File: src/rtl/accumulator_command_sequencer.sv
// Turns a valid/ready increment/load command stream into single-cycle accumulator
// pulses, waits for the accumulator update and presents it as a valid/ready result.
module accumulator_command_sequencer #(
  parameter int unsigned WORD_WIDTH     = 8,
  parameter int unsigned TIMEOUT_CYCLES = 16,
  parameter int unsigned TIMEOUT_WIDTH  = 5
) (
  input  logic                  clock,
  input  logic                  clear,
  input  logic                  cmd_valid,
  output logic                  cmd_ready,
  input  logic                  cmd_is_load,
  input  logic [WORD_WIDTH-1:0] cmd_value,
  output logic [WORD_WIDTH-1:0] acc_increment,
  output logic                  acc_increment_valid,
  output logic [WORD_WIDTH-1:0] acc_load_value,
  output logic                  acc_load_valid,
  output logic                  acc_carry_in,
  input  logic [WORD_WIDTH-1:0] acc_value,
  input  logic                  acc_updated,
  input  logic                  acc_overflow,
  input  logic                  acc_carry_out,
  output logic                  result_valid,
  input  logic                  result_ready,
  output logic [WORD_WIDTH-1:0] result_value,
  output logic                  result_overflow,
  output logic                  result_carry,
  output logic                  error_spurious_update,
  output logic                  error_timeout
);

  typedef enum logic [1:0] {IDLE, ISSUE, WAIT, RESULT} state_t;

  localparam logic [TIMEOUT_WIDTH-1:0] LAST_WAIT_COUNT = TIMEOUT_WIDTH'(TIMEOUT_CYCLES - 1);

  state_t                  state_q, state_d;
  logic                    is_load_q, is_load_d;
  logic [WORD_WIDTH-1:0]   held_value_q, held_value_d;
  logic [TIMEOUT_WIDTH-1:0] timeout_cnt_q, timeout_cnt_d;
  logic [WORD_WIDTH-1:0]   result_value_q, result_value_d;
  logic                    result_overflow_q, result_overflow_d;
  logic                    result_carry_q, result_carry_d;
  logic                    err_spurious_q, err_spurious_d;
  logic                    err_timeout_q, err_timeout_d;
  logic                    upd_mask_q, upd_mask_d;

  always_comb begin
    state_d           = state_q;
    is_load_d         = is_load_q;
    held_value_d      = held_value_q;
    timeout_cnt_d     = timeout_cnt_q;
    result_value_d    = result_value_q;
    result_overflow_d = result_overflow_q;
    result_carry_d    = result_carry_q;
    err_spurious_d    = err_spurious_q;
    err_timeout_d     = err_timeout_q;
    upd_mask_d        = 1'b0;

    case (state_q)
      IDLE: begin
        if (cmd_valid) begin
          is_load_d    = cmd_is_load;
          held_value_d = cmd_value;
          state_d      = ISSUE;
        end
      end
      ISSUE: begin
        timeout_cnt_d = '0;
        state_d       = WAIT;
      end
      WAIT: begin
        timeout_cnt_d = timeout_cnt_q + TIMEOUT_WIDTH'(1);
        if (acc_updated) begin
          result_value_d    = acc_value;
          result_overflow_d = acc_overflow;
          result_carry_d    = acc_carry_out;
          state_d           = RESULT;
        end else if (timeout_cnt_q == LAST_WAIT_COUNT) begin
          err_timeout_d = 1'b1;
          state_d       = IDLE;
        end
      end
      RESULT: begin
        if (result_ready) state_d = IDLE;
      end
      default: state_d = IDLE;
    endcase

    // An update from a command dropped by clear may land in the first IDLE cycle.
    if (acc_updated && (state_q != WAIT) && !upd_mask_q) err_spurious_d = 1'b1;
  end

  always_ff @(posedge clock) begin
    if (clear) begin
      state_q           <= IDLE;
      is_load_q         <= 1'b0;
      held_value_q      <= '0;
      timeout_cnt_q     <= '0;
      result_value_q    <= '0;
      result_overflow_q <= 1'b0;
      result_carry_q    <= 1'b0;
      err_spurious_q    <= 1'b0;
      err_timeout_q     <= 1'b0;
      upd_mask_q        <= 1'b1;
    end else begin
      state_q           <= state_d;
      is_load_q         <= is_load_d;
      held_value_q      <= held_value_d;
      timeout_cnt_q     <= timeout_cnt_d;
      result_value_q    <= result_value_d;
      result_overflow_q <= result_overflow_d;
      result_carry_q    <= result_carry_d;
      err_spurious_q    <= err_spurious_d;
      err_timeout_q     <= err_timeout_d;
      upd_mask_q        <= upd_mask_d;
    end
  end

  assign cmd_ready             = (state_q == IDLE);
  assign acc_increment         = held_value_q;
  assign acc_load_value        = held_value_q;
  assign acc_increment_valid   = (state_q == ISSUE) && !is_load_q;
  assign acc_load_valid        = (state_q == ISSUE) && is_load_q;
  assign acc_carry_in          = 1'b0;
  assign result_valid          = (state_q == RESULT);
  assign result_value          = result_value_q;
  assign result_overflow       = result_overflow_q;
  assign result_carry          = result_carry_q;
  assign error_spurious_update = err_spurious_q;
  assign error_timeout         = err_timeout_q;

endmodule

File: config.mk
export PLATFORM = ihp-sg13g2
export DESIGN_NAME = accumulator_command_sequencer
export DESIGN_NICKNAME = d
export VERILOG_FILES = /design/src/rtl/accumulator_command_sequencer.sv
export SDC_FILE = /design/constraint.sdc
export NUM_CORES = 1
export LEC_CHECK = 0
export BUFFER_PORTS_ARGS = -buffer_cell sg13g2_buf_2
export CAP_MARGIN = 20
export CORE_UTILIZATION = 40
export CTS_CLUSTER_DIAMETER = 60
export DETAILED_ROUTE_END_ITERATION = 7
export PLACE_DENSITY = 0.7
export SLEW_MARGIN = 20
export SYNTH_ARGS = -nofsm -noshare
export SYNTH_HDL_FRONTEND = slang
export SYNTH_SLANG_ARGS = --single-unit
File: constraint.sdc
create_clock -name clock -period 1 [get_ports clock]
set_input_delay 0 -clock clock [delete_from_list [all_inputs] [get_ports clock]]
set_output_delay 0 -clock clock [all_outputs]
set_load 0.005 [all_outputs]
==> flow_metrics.tcl, run 1 <==
set metrics [dict create \
    layoutNonFillerInstCount 261 \
    final_cell_mix "buf_2, tiehi, dfrbpq_1, a21oi_1" \
    post-route-min-period_ns 0.906 \
    io_buffers 55 \
    initial_core_util_pct 42.1 \
    fanout_violations 0 \
    fin_ws_ns 0.0942 \
    cp.arrival_ns 1.00 \
    dr.pass1.iters 4 \
    nets 284 \
    reg2reg_slack_ns 0.09 \
    finalSetupViolCount 0 \
    hold_viol 0 \
    clk_latency_ns 0.22 \
    die_w_um 118 \
    synth-simple-area-share_pct 21.5 \
    multi_input_area_um2 1050 \
    critPathTopFamily "simple AND/OR/NAND/NOR gates" \
    hold_path.class "in2reg" \
    grt-ovfl-total 0 \
    diodes 0 \
    critPathCaptureType "flip-flop" \
    power.density_nw_per_um2 706 \
    min_from "result_ready" \
    clock_skew_ns 0.00138 \
    relSlewSlack_pct 93.3 \
    grt_usage_pct 5.71 \
    worstSetupStartpoint "state_q[1]" \
    rows 21 \
    ys_ff_latch 29 \
    taps 0 \
    ff_latch_area_um2 1420 \
    cts.htree.levels 3 \
    timing_worst_setup_path_type "reg2reg" \
    yosys_warnings 1 \
    max_freq_mhz 1100 \
    critPathMaxFanout 8 \
    tritoncts "done" \
    synthCells 158 \
    critPathSlowestCell "dfrbpq_1" \
    drt_iter0_drc 64 \
    drt-total-wl_mm 5.49 \
    routabilityCongestion 0.484 \
    finalCritPeriodShare_pct 90.6 \
    hold_end "state_q[1]" \
    post_drt_via_cell_ratio 4.98 \
    maxSlewViolCount 0 \
    run_status "finished clean" \
    ir_worst_vdd_mv 4.43 \
    die-area_um2 13900 \
    wl_per_cell_um 21.0 \
    synth_area_um2 2760 \
    coreArea_um2 6550 \
    synth_top_area_share_pct 51.5 \
    antenna_found_initial 0 \
    clkTransAtPathRegs_ns 0.04 \
    synth_cell_type_count 27 \
    synth_compound_area_share_pct 9.68 \
    grt_max_degree 9 \
    ios 57 \
    drive_gt1_share_pct 27.6 \
    cts.path.max_buffers 2 \
    tightest_slew_ns 0.168 \
    cts.sinks 29 \
    cp-start-kind "flip-flop" \
    final_common_cell "buf_2" \
    rsz0062_at_grt "false" \
    critPathMaxStageDelay_ns 0.21 \
    crit_buf_inv 2 \
    grt_pass1_vias 1337 \
    cts-root-buf "buf_4" \
    synth_area_leaders "dfrbpq_1, mux2_1, a21oi_1, and2_1, nand3_1" \
    drcViolationCount 0 \
    p_leak_nw 197 \
    grt_pass1_wl_mm 8.37 \
    worstPathCellList "or2_1 > inv_8 > buf_2 > nand3_1 > a21oi_1" \
    ys_seq_area_share_pct 51.5 \
    cap_viol_max_count 0 \
    fin_setup_tns_ns 0 \
    reg2reg_depth 5 \
    rr_startpoint "state_q[1]" \
    synthXorXnorAreaFrac_pct 0 \
    hold_path_depth 4 \
    die_h_um 118 \
    rr_endpoint "acc_increment[6]" \
    syn-mean-instance-area_um2 17.4 \
    synth_comb_area_leader "simple AND/OR/NAND/NOR gates" \
    fillCellCount 374 \
    cp.depth 5 \
    muxShareOfSynthArea_pct 6.58 \
    synth_top_area_cell "dfrbpq_1" \
    syn_to_final_growth_pct 34.8 \
    dp_slack_ns 0.0225 \
    numCtsBuffers 9 \
    cp_data_required_time_ns 1.09 \
    hpwl_mm 4.08 \
    postRouteAntennaNets 0 \
    vias 1300 \
    dp.cells 237 \
]
## stage by stage
step	hold WS [ns]	utilization, %	cell area, um^2	power (mW)
2_1_floorplan	0.0322	-	2960	1.90
3_3_place_gp	0.167	51.2	3360	1.98
3_5_place_dp	0.171	51.2	3360	1.98
4_1_cts	0.0104	56.3	3690	2.63
5_1_grt	0.00478	56.7	3720	2.73
6_report	0.0144	56.7	3720	2.62
## flip-flops by register name (all words and copies together), names as in the netlist
| signal | count |
|---|---|
| result_value | 8 |
| acc_increment | 8 |
| timeout_cnt_q | 5 |
| is_load_q | 1 |
| error_timeout | 1 |
| result_overflow | 1 |
| state_q | 2 |
| upd_mask_q | 1 |
| result_carry | 1 |
| error_spurious_update | 1 |
## Yosys cell counts
| cell type | n |
|---|---|
| nand3_1 | 14 |
| buf_4 | 2 |
| nor2b_1 | 6 |
| inv_8 | 1 |
| nor4_1 | 3 |
| nand3b_1 | 5 |
| o21ai_1 | 11 |
| a21o_1 | 1 |
| a21oi_1 | 17 |
| buf_16 | 1 |
| tielo | 1 |
| nand2b_1 | 7 |
| tiehi | 1 |
| nor3_1 | 2 |
| nand4_1 | 1 |
| nand2_1 | 3 |
| and2_1 | 14 |
| or3_1 | 2 |
| inv_1 | 6 |
| dfrbpq_1 | 29 |
| or2_1 | 3 |
| buf_2 | 3 |
| buf_1 | 11 |
| nor2_1 | 1 |
| mux2_1 | 10 |
| or4_1 | 1 |
| buf_8 | 2 |
## layout make-up
cell class,instances,share of cell area [%]
clock buffer,9,3.52
clock inverter,3,0.439
inverter,7,1.37
multi-input combinational,101,28.1
sequential,29,38.3
tie,30,5.86
timing repair buffer,82,22.4
## per-layer routing
layer   routed length, um  global-route usage (%)
Metal5                  0                       0
Metal2               3170                    15.0
Metal4                 25                       0
Metal3               2290                    8.61
## power breakdown
| group | switching [mW] | internal (mW) | total, mW |
|---|---|---|---|
| clock | 0.281 | 0.337 | 0.618 |
| combinational | 0.157 | 0.180 | 0.337 |
| sequential | 0.0265 | 1.64 | 1.67 |
| total | 0.464 | 2.16 | 2.62 |
## cells by family after synthesis
kind of cell,Yosys count
buffers and inverters,26
AOI/OAI and AO/OA,29
muxes,10
and+or+nand+nor,62
other,2
DFF,29
## worst max-delay path by stage
stage and to:
2_1_floorplan acc_increment[3], 3_3_place_gp timeout_cnt_q[4], 5_1_grt acc_increment_valid, 6_report acc_increment[6], 3_5_place_dp timeout_cnt_q[4], 4_1_cts acc_increment_valid
## what timing repair did
item | 4_1_cts | 5_1_grt
setup buffers | 0 | 1
endpoints found under the setup margin | 2 | 3
gates resized for setup | 3 | 4
endpoints found under the hold margin | 11 | 0
hold buffers | 11 | 0
## worst reg2reg max path, stage by stage (launching register included)
cell      delay (ns)
dfrbpq_1        0.21
or2_1           0.21
inv_8           0.04
buf_2           0.12
nand3_1         0.11
a21oi_1         0.09
Note: power is estimated with default switching activity, not from simulation.
==> run 2: changes to the inputs <==
--- a/config.mk
+++ b/config.mk
@@ -11,6 +11,7 @@
 export CTS_CLUSTER_DIAMETER = 60
 export DETAILED_ROUTE_END_ITERATION = 7
 export PLACE_DENSITY = 0.7
+export SETUP_SLACK_MARGIN = 0.2
 export SLEW_MARGIN = 20
 export SYNTH_ARGS = -nofsm -noshare
 export SYNTH_HDL_FRONTEND = slang
==> run 2 against run 1 <==
Effect of this change:
- combinational power grew 14%
- final area grew 3.8%
- maximum frequency grew 7.7%
- critical path type unchanged
- critical endpoint is now error_timeout
- largest power group unchanged
- highest routed layer unchanged
==> flow_metrics.tcl, run 2 (synthesis gave the netlist of run 1 again) <==
set metrics [dict create \
    drive_gt1_share_pct 31.0 \
    ir_worst_vdd_mv 6.43 \
    worstSetupStartpoint "timeout_cnt_q[0]" \
    cap_viol_max_count 0 \
    cts.sinks 29 \
    critPathCaptureType "flip-flop" \
    min_from "acc_value[0]" \
    rr_endpoint "error_timeout" \
    drcViolationCount 0 \
    io_buffers 55 \
    cts-root-buf "buf_4" \
    taps 0 \
    cp-endpoint "error_timeout" \
    placed_area_um2 3330 \
    rr_startpoint "timeout_cnt_q[0]" \
    tritoncts "done" \
    grt_pass1_vias 1383 \
    rows 21 \
    dr.pass1.iters 4 \
    fin_area_um2 3860 \
    cts.htree.levels 3 \
    ios 57 \
    cts.path.max_buffers 2 \
    syn_to_final_growth_pct 39.9 \
    dp_slack_ns 0.113 \
    nets 291 \
    holdWs_ns 0.0464 \
    finalCritPeriodShare_pct 84.1 \
    tightest_slew_ns 0.161 \
    grt_usage_pct 5.86 \
    numCtsBuffers 9 \
    antenna_found_initial 0 \
    vias 1342 \
    hpwl_mm 4.03 \
    switching_share_pct 17.8 \
    hold_path.class "in2reg" \
    drt-total-wl_mm 5.67 \
    total_switching_power_uw 478 \
    p_leak_nw 194 \
    clk_latency_ns 0.22 \
    run_status "finished clean" \
    cp-start-kind "flip-flop" \
    timing_worst_setup_path_type "reg2reg" \
    wl_per_cell_um 21.2 \
    final_common_cell "buf_2" \
    reg2reg_slack_ns 0.16 \
    postRouteAntennaNets 0 \
    power.density_nw_per_um2 695 \
    relSlewSlack_pct 93.6 \
    die_w_um 118 \
    maxSlewViolCount 0 \
    rsz0062_at_grt "true" \
    clock_skew_ns 0.00314 \
    grt_pass1_wl_mm 8.60 \
    hold_viol 0 \
    initial_core_util_pct 42.1 \
    die-area_um2 13900 \
    seqPwrFrac_pct 62.4 \
    critPathMaxFanout 6 \
    coreArea_um2 6550 \
    drt_iter0_drc 30 \
    reg2reg_depth 4 \
    post-route-min-period_ns 0.841 \
    fin_setup_tns_ns 0 \
    die_h_um 118 \
    diodes 0 \
    clock_power_share_pct 23.3 \
    post_drt_via_cell_ratio 5.01 \
    multi_input_area_um2 1070 \
    routabilityCongestion 0.483 \
    fin_ws_ns 0.159 \
    p_int_mw 2.20 \
    cp_data_required_time_ns 1.09 \
    ff_latch_area_um2 1430 \
    final_cell_mix "buf_2, tiehi, dfrbpq_1, a21oi_1" \
    max_freq_mhz 1190 \
    fanout_violations 0 \
    fillCellCount 355 \
    clkTransAtPathRegs_ns 0.04 \
    grt-ovfl-total 0 \
    pwr-share-comb_pct 14.3 \
    grt_max_degree 9 \
    cp.arrival_ns 0.93 \
    finalSetupViolCount 0 \
]
-- run 2: cell types whose count changed in the layout (fill, tap and decap cells not counted), sizes merged --
cell	delta
buf	+6
dlygate4sd3	+1
-- run 2: area by class of cell --
class	count	share of cell area, %
Tie cell	30	5.65
Inverter	7	1.32
Multi-Input combinational cell	101	27.7
Timing Repair Buffer	89	24.6
Clock inverter	3	0.424
Clock buffer	9	3.39
Sequential cell	29	37.0
-- run 2: worst min-delay path by stage --
| stage | endpoint | slack (ns) | depth (start not counted) |
|---|---|---|---|
| final | result_value[0] | 0.05 | 3 |
| after global routing | result_carry | 0.03 | 3 |
| after CTS | result_value[0] | 0.03 | 3 |
| after detailed placement | upd_mask_q | 0.15 | 1 |
| after global placement | upd_mask_q | 0.15 | 1 |
| after floorplan | upd_mask_q | 0.03 | 0 |
-- run 2: critical path, stage by stage, from the launching register on --
cell	delay, ns
dfrbpq_1	0.23
nand3_1	0.11
buf_4	0.11
or4_1	0.20
a21oi_1	0.07
-- run 2: through the flow --
| step | total power, mW | instances | utilization (%) |
|---|---|---|---|
| 4_1_cts | 2.67 | 263 | 57.3 |
| 5_1_grt | 2.79 | 268 | 58.8 |
| 2_1_floorplan | 1.90 | 186 | - |
| 3_5_place_dp | 1.97 | 236 | 50.8 |
| 3_3_place_gp | 1.97 | 236 | 50.8 |
| 6_report | 2.68 | 268 | 58.8 |
-- run 2: layer usage --
layer	routed length [um]	track usage, %	vias up
Metal3	2310	8.89	13
Metal4	44	0	0
Metal2	3310	15.4	589
Metal5	0	0	-
Metal1	-	-	740
-- run 2: power groups by stage --
stage	logic (mW)	clock network, mW	registers [mW]
finish	0.383	0.623	1.67
floorplan	0.226	0	1.68
global route	0.419	0.693	1.67
global placement	0.287	0	1.68
CTS	0.350	0.648	1.67
detailed placement	0.286	0	1.68
-- run 2: timing repair --
item	in CTS	in global routing
resized for setup	15	8
endpoints found under the setup margin	30	29
hold endpoints to repair	14	0
hold buffers	12	0
setup buffers	3	5
pin swaps	7	12
==> run 3: changes to the inputs <==
==> constraint.sdc (replaced) <==
create_clock -name clock -period 0.8 [get_ports clock]
set_input_delay 0 -clock clock [delete_from_list [all_inputs] [get_ports clock]]
set_output_delay 0 -clock clock [all_outputs]
set_load 0.005 [all_outputs]
==> run 3 against run 2 <==
Effect of this change:
- the run now ends with setup timing unresolved
- clock power is 40% higher
- cell count grew 4.5%
- utilization up 3.6 points
- sequential power grew 25%
- first-iteration DRC count rose to 2.7 times the previous value
- sequential share of layout area fell by 2.0 points
- clock skew rose by 0.0026 ns
- global-route usage increased by 0.21 points
- critical path type is now reg2out
- largest cell class unchanged
- highest routed layer is now Metal5
==> flow_metrics.tcl, run 3 (synthesis gave the netlist of run 1 again) <==
set metrics [dict create \
    postRouteAntennaNets 0 \
    initial_core_util_pct 42.1 \
    grt-ovfl-total 0 \
    top_layer "Metal5" \
    die-area_um2 13900 \
    coreArea_um2 6550 \
    clk_latency_ns 0.22 \
    cts-root-buf "buf_4" \
    grt_pass1_vias 1425 \
    holdWs_ns 0.0220 \
    grt_max_degree 9 \
    drive_gt1_share_pct 35.0 \
    cp.arrival_ns 0.93 \
    diodes 0 \
    power.density_nw_per_um2 869 \
    antenna_found_initial 0 \
    placed_area_um2 3450 \
    fin_area_um2 4090 \
    maxSlewViolCount 0 \
    cts.htree.levels 3 \
    run_status "finished with violations" \
    cap_viol_max_count 0 \
    critPathCaptureType "primary output" \
    tightest_slew_ns 0.219 \
    ios 57 \
    post-route-util_pct 62.4 \
    drt-total-wl_mm 5.99 \
    vias 1397 \
    wl_metal2_mm 3.32 \
    cts.sinks 29 \
    die_w_um 118 \
    wl_metal3_mm 2.52 \
    finalSetupViolCount 32 \
    relSlewSlack_pct 91.3 \
    syn_to_final_growth_pct 48.5 \
    dr.pass1.iters 4 \
    cts.path.max_buffers 2 \
    critPathMaxFanout 2 \
    timing_worst_setup_path_type "reg2out" \
    violations "setup timing" \
    fin_ws_ns -0.129 \
    die_h_um 118 \
    routabilityCongestion 0.488 \
    fanout_violations 0 \
    max_freq_mhz 1080 \
    io_buffers 55 \
    wl_per_cell_um 21.4 \
    clkTransAtPathRegs_ns 0.04 \
    grt_usage_pct 6.07 \
    drcViolationCount 0 \
    fin_setup_tns_ns -2.37 \
    grt_pass1_wl_mm 9.14 \
    rsz0062_at_grt "true" \
    ir_worst_vdd_mv 9.15 \
    hold_viol 0 \
    final_common_cell "buf_2" \
    final_cell_mix "buf_2, tiehi, dfrbpq_1, buf_1" \
    cp-start-kind "flip-flop" \
    p_leak_nw 183 \
    hold_path.class "in2reg" \
    cp_data_required_time_ns 0.80 \
    numCtsBuffers 9 \
    post_drt_via_cell_ratio 4.99 \
    tritoncts "done" \
    clock_skew_ns 0.00569 \
    power_mw 3.56 \
    hpwl_mm 4.27 \
    drt_iter0_drc 80 \
    post-route-min-period_ns 0.929 \
    rows 21 \
    taps 0 \
    nets 299 \
    finalCritPeriodShare_pct 116 \
    dr_wl_metal4_um 132 \
]
-- run 3: where the power goes --
| part | switching, mW | total, mW | internal (mW) |
|---|---|---|---|
| Combinational | 0.238 | 0.602 | 0.364 |
| Clock | 0.392 | 0.870 | 0.478 |
| Sequential | 0.0297 | 2.08 | 2.05 |
-- run 3: timing repair --
item                                   4_1_cts  5_1_grt
hold buffers                                11        0
gates resized for setup                     24        8
setup buffers                                5        1
pin swaps                                   10        4
cloned                                       0        0
setup endpoints to repair                   32       32
endpoints found under the hold margin       10        0
-- run 3: worst max-delay path, cell delays in order (launching register included) --
cell      delay, ns
dfrbpq_2       0.20
buf_8          0.07
buf_8          0.06
nor2b_2        0.11
buf_2          0.09
nor2b_2        0.09
buf_2          0.08
-- run 3: cell type report --
class | instances | area, um^2
fillers | 347 | 2460
inverters | 7 | 50.8
clock inverters | 3 | 16.3
multi-input cells | 101 | 1110
tie cells | 30 | 218
repair buffers | 97 | 1110
flip-flops and latches | 29 | 1430
clock buffers | 13 | 160
-- run 3: path summary, 6_finish.rpt --
path,from,endpoint,slack (ns),cells after the start
worst min-delay path,result_ready,state_q[1],0.02,4
worst min register to register,error_spurious_update,error_spurious_update,0.29,2
worst max-delay path,state_q[0],acc_increment_valid,-0.13,6
worst max register to register,state_q[0],timeout_cnt_q[3],-0.12,7
-- run 3: per-stage QoR --
| stage | cells | setup WS [ns] |
|---|---|---|
| after global placement | 247 | -0.0506 |
| after detailed placement | 247 | -0.0579 |
| after global routing | 280 | -0.193 |
| after CTS | 279 | -0.138 |
| after floorplan | 186 | 0.0186 |
| final | 280 | -0.129 |
-- run 3: per-layer routing --
metal / GRT usage [%] / up-vias
Metal1: - / 761
Metal2: 15.3 / 596
Metal3: 9.69 / 38
Metal4: 0 / 2
Metal5: 0 / -
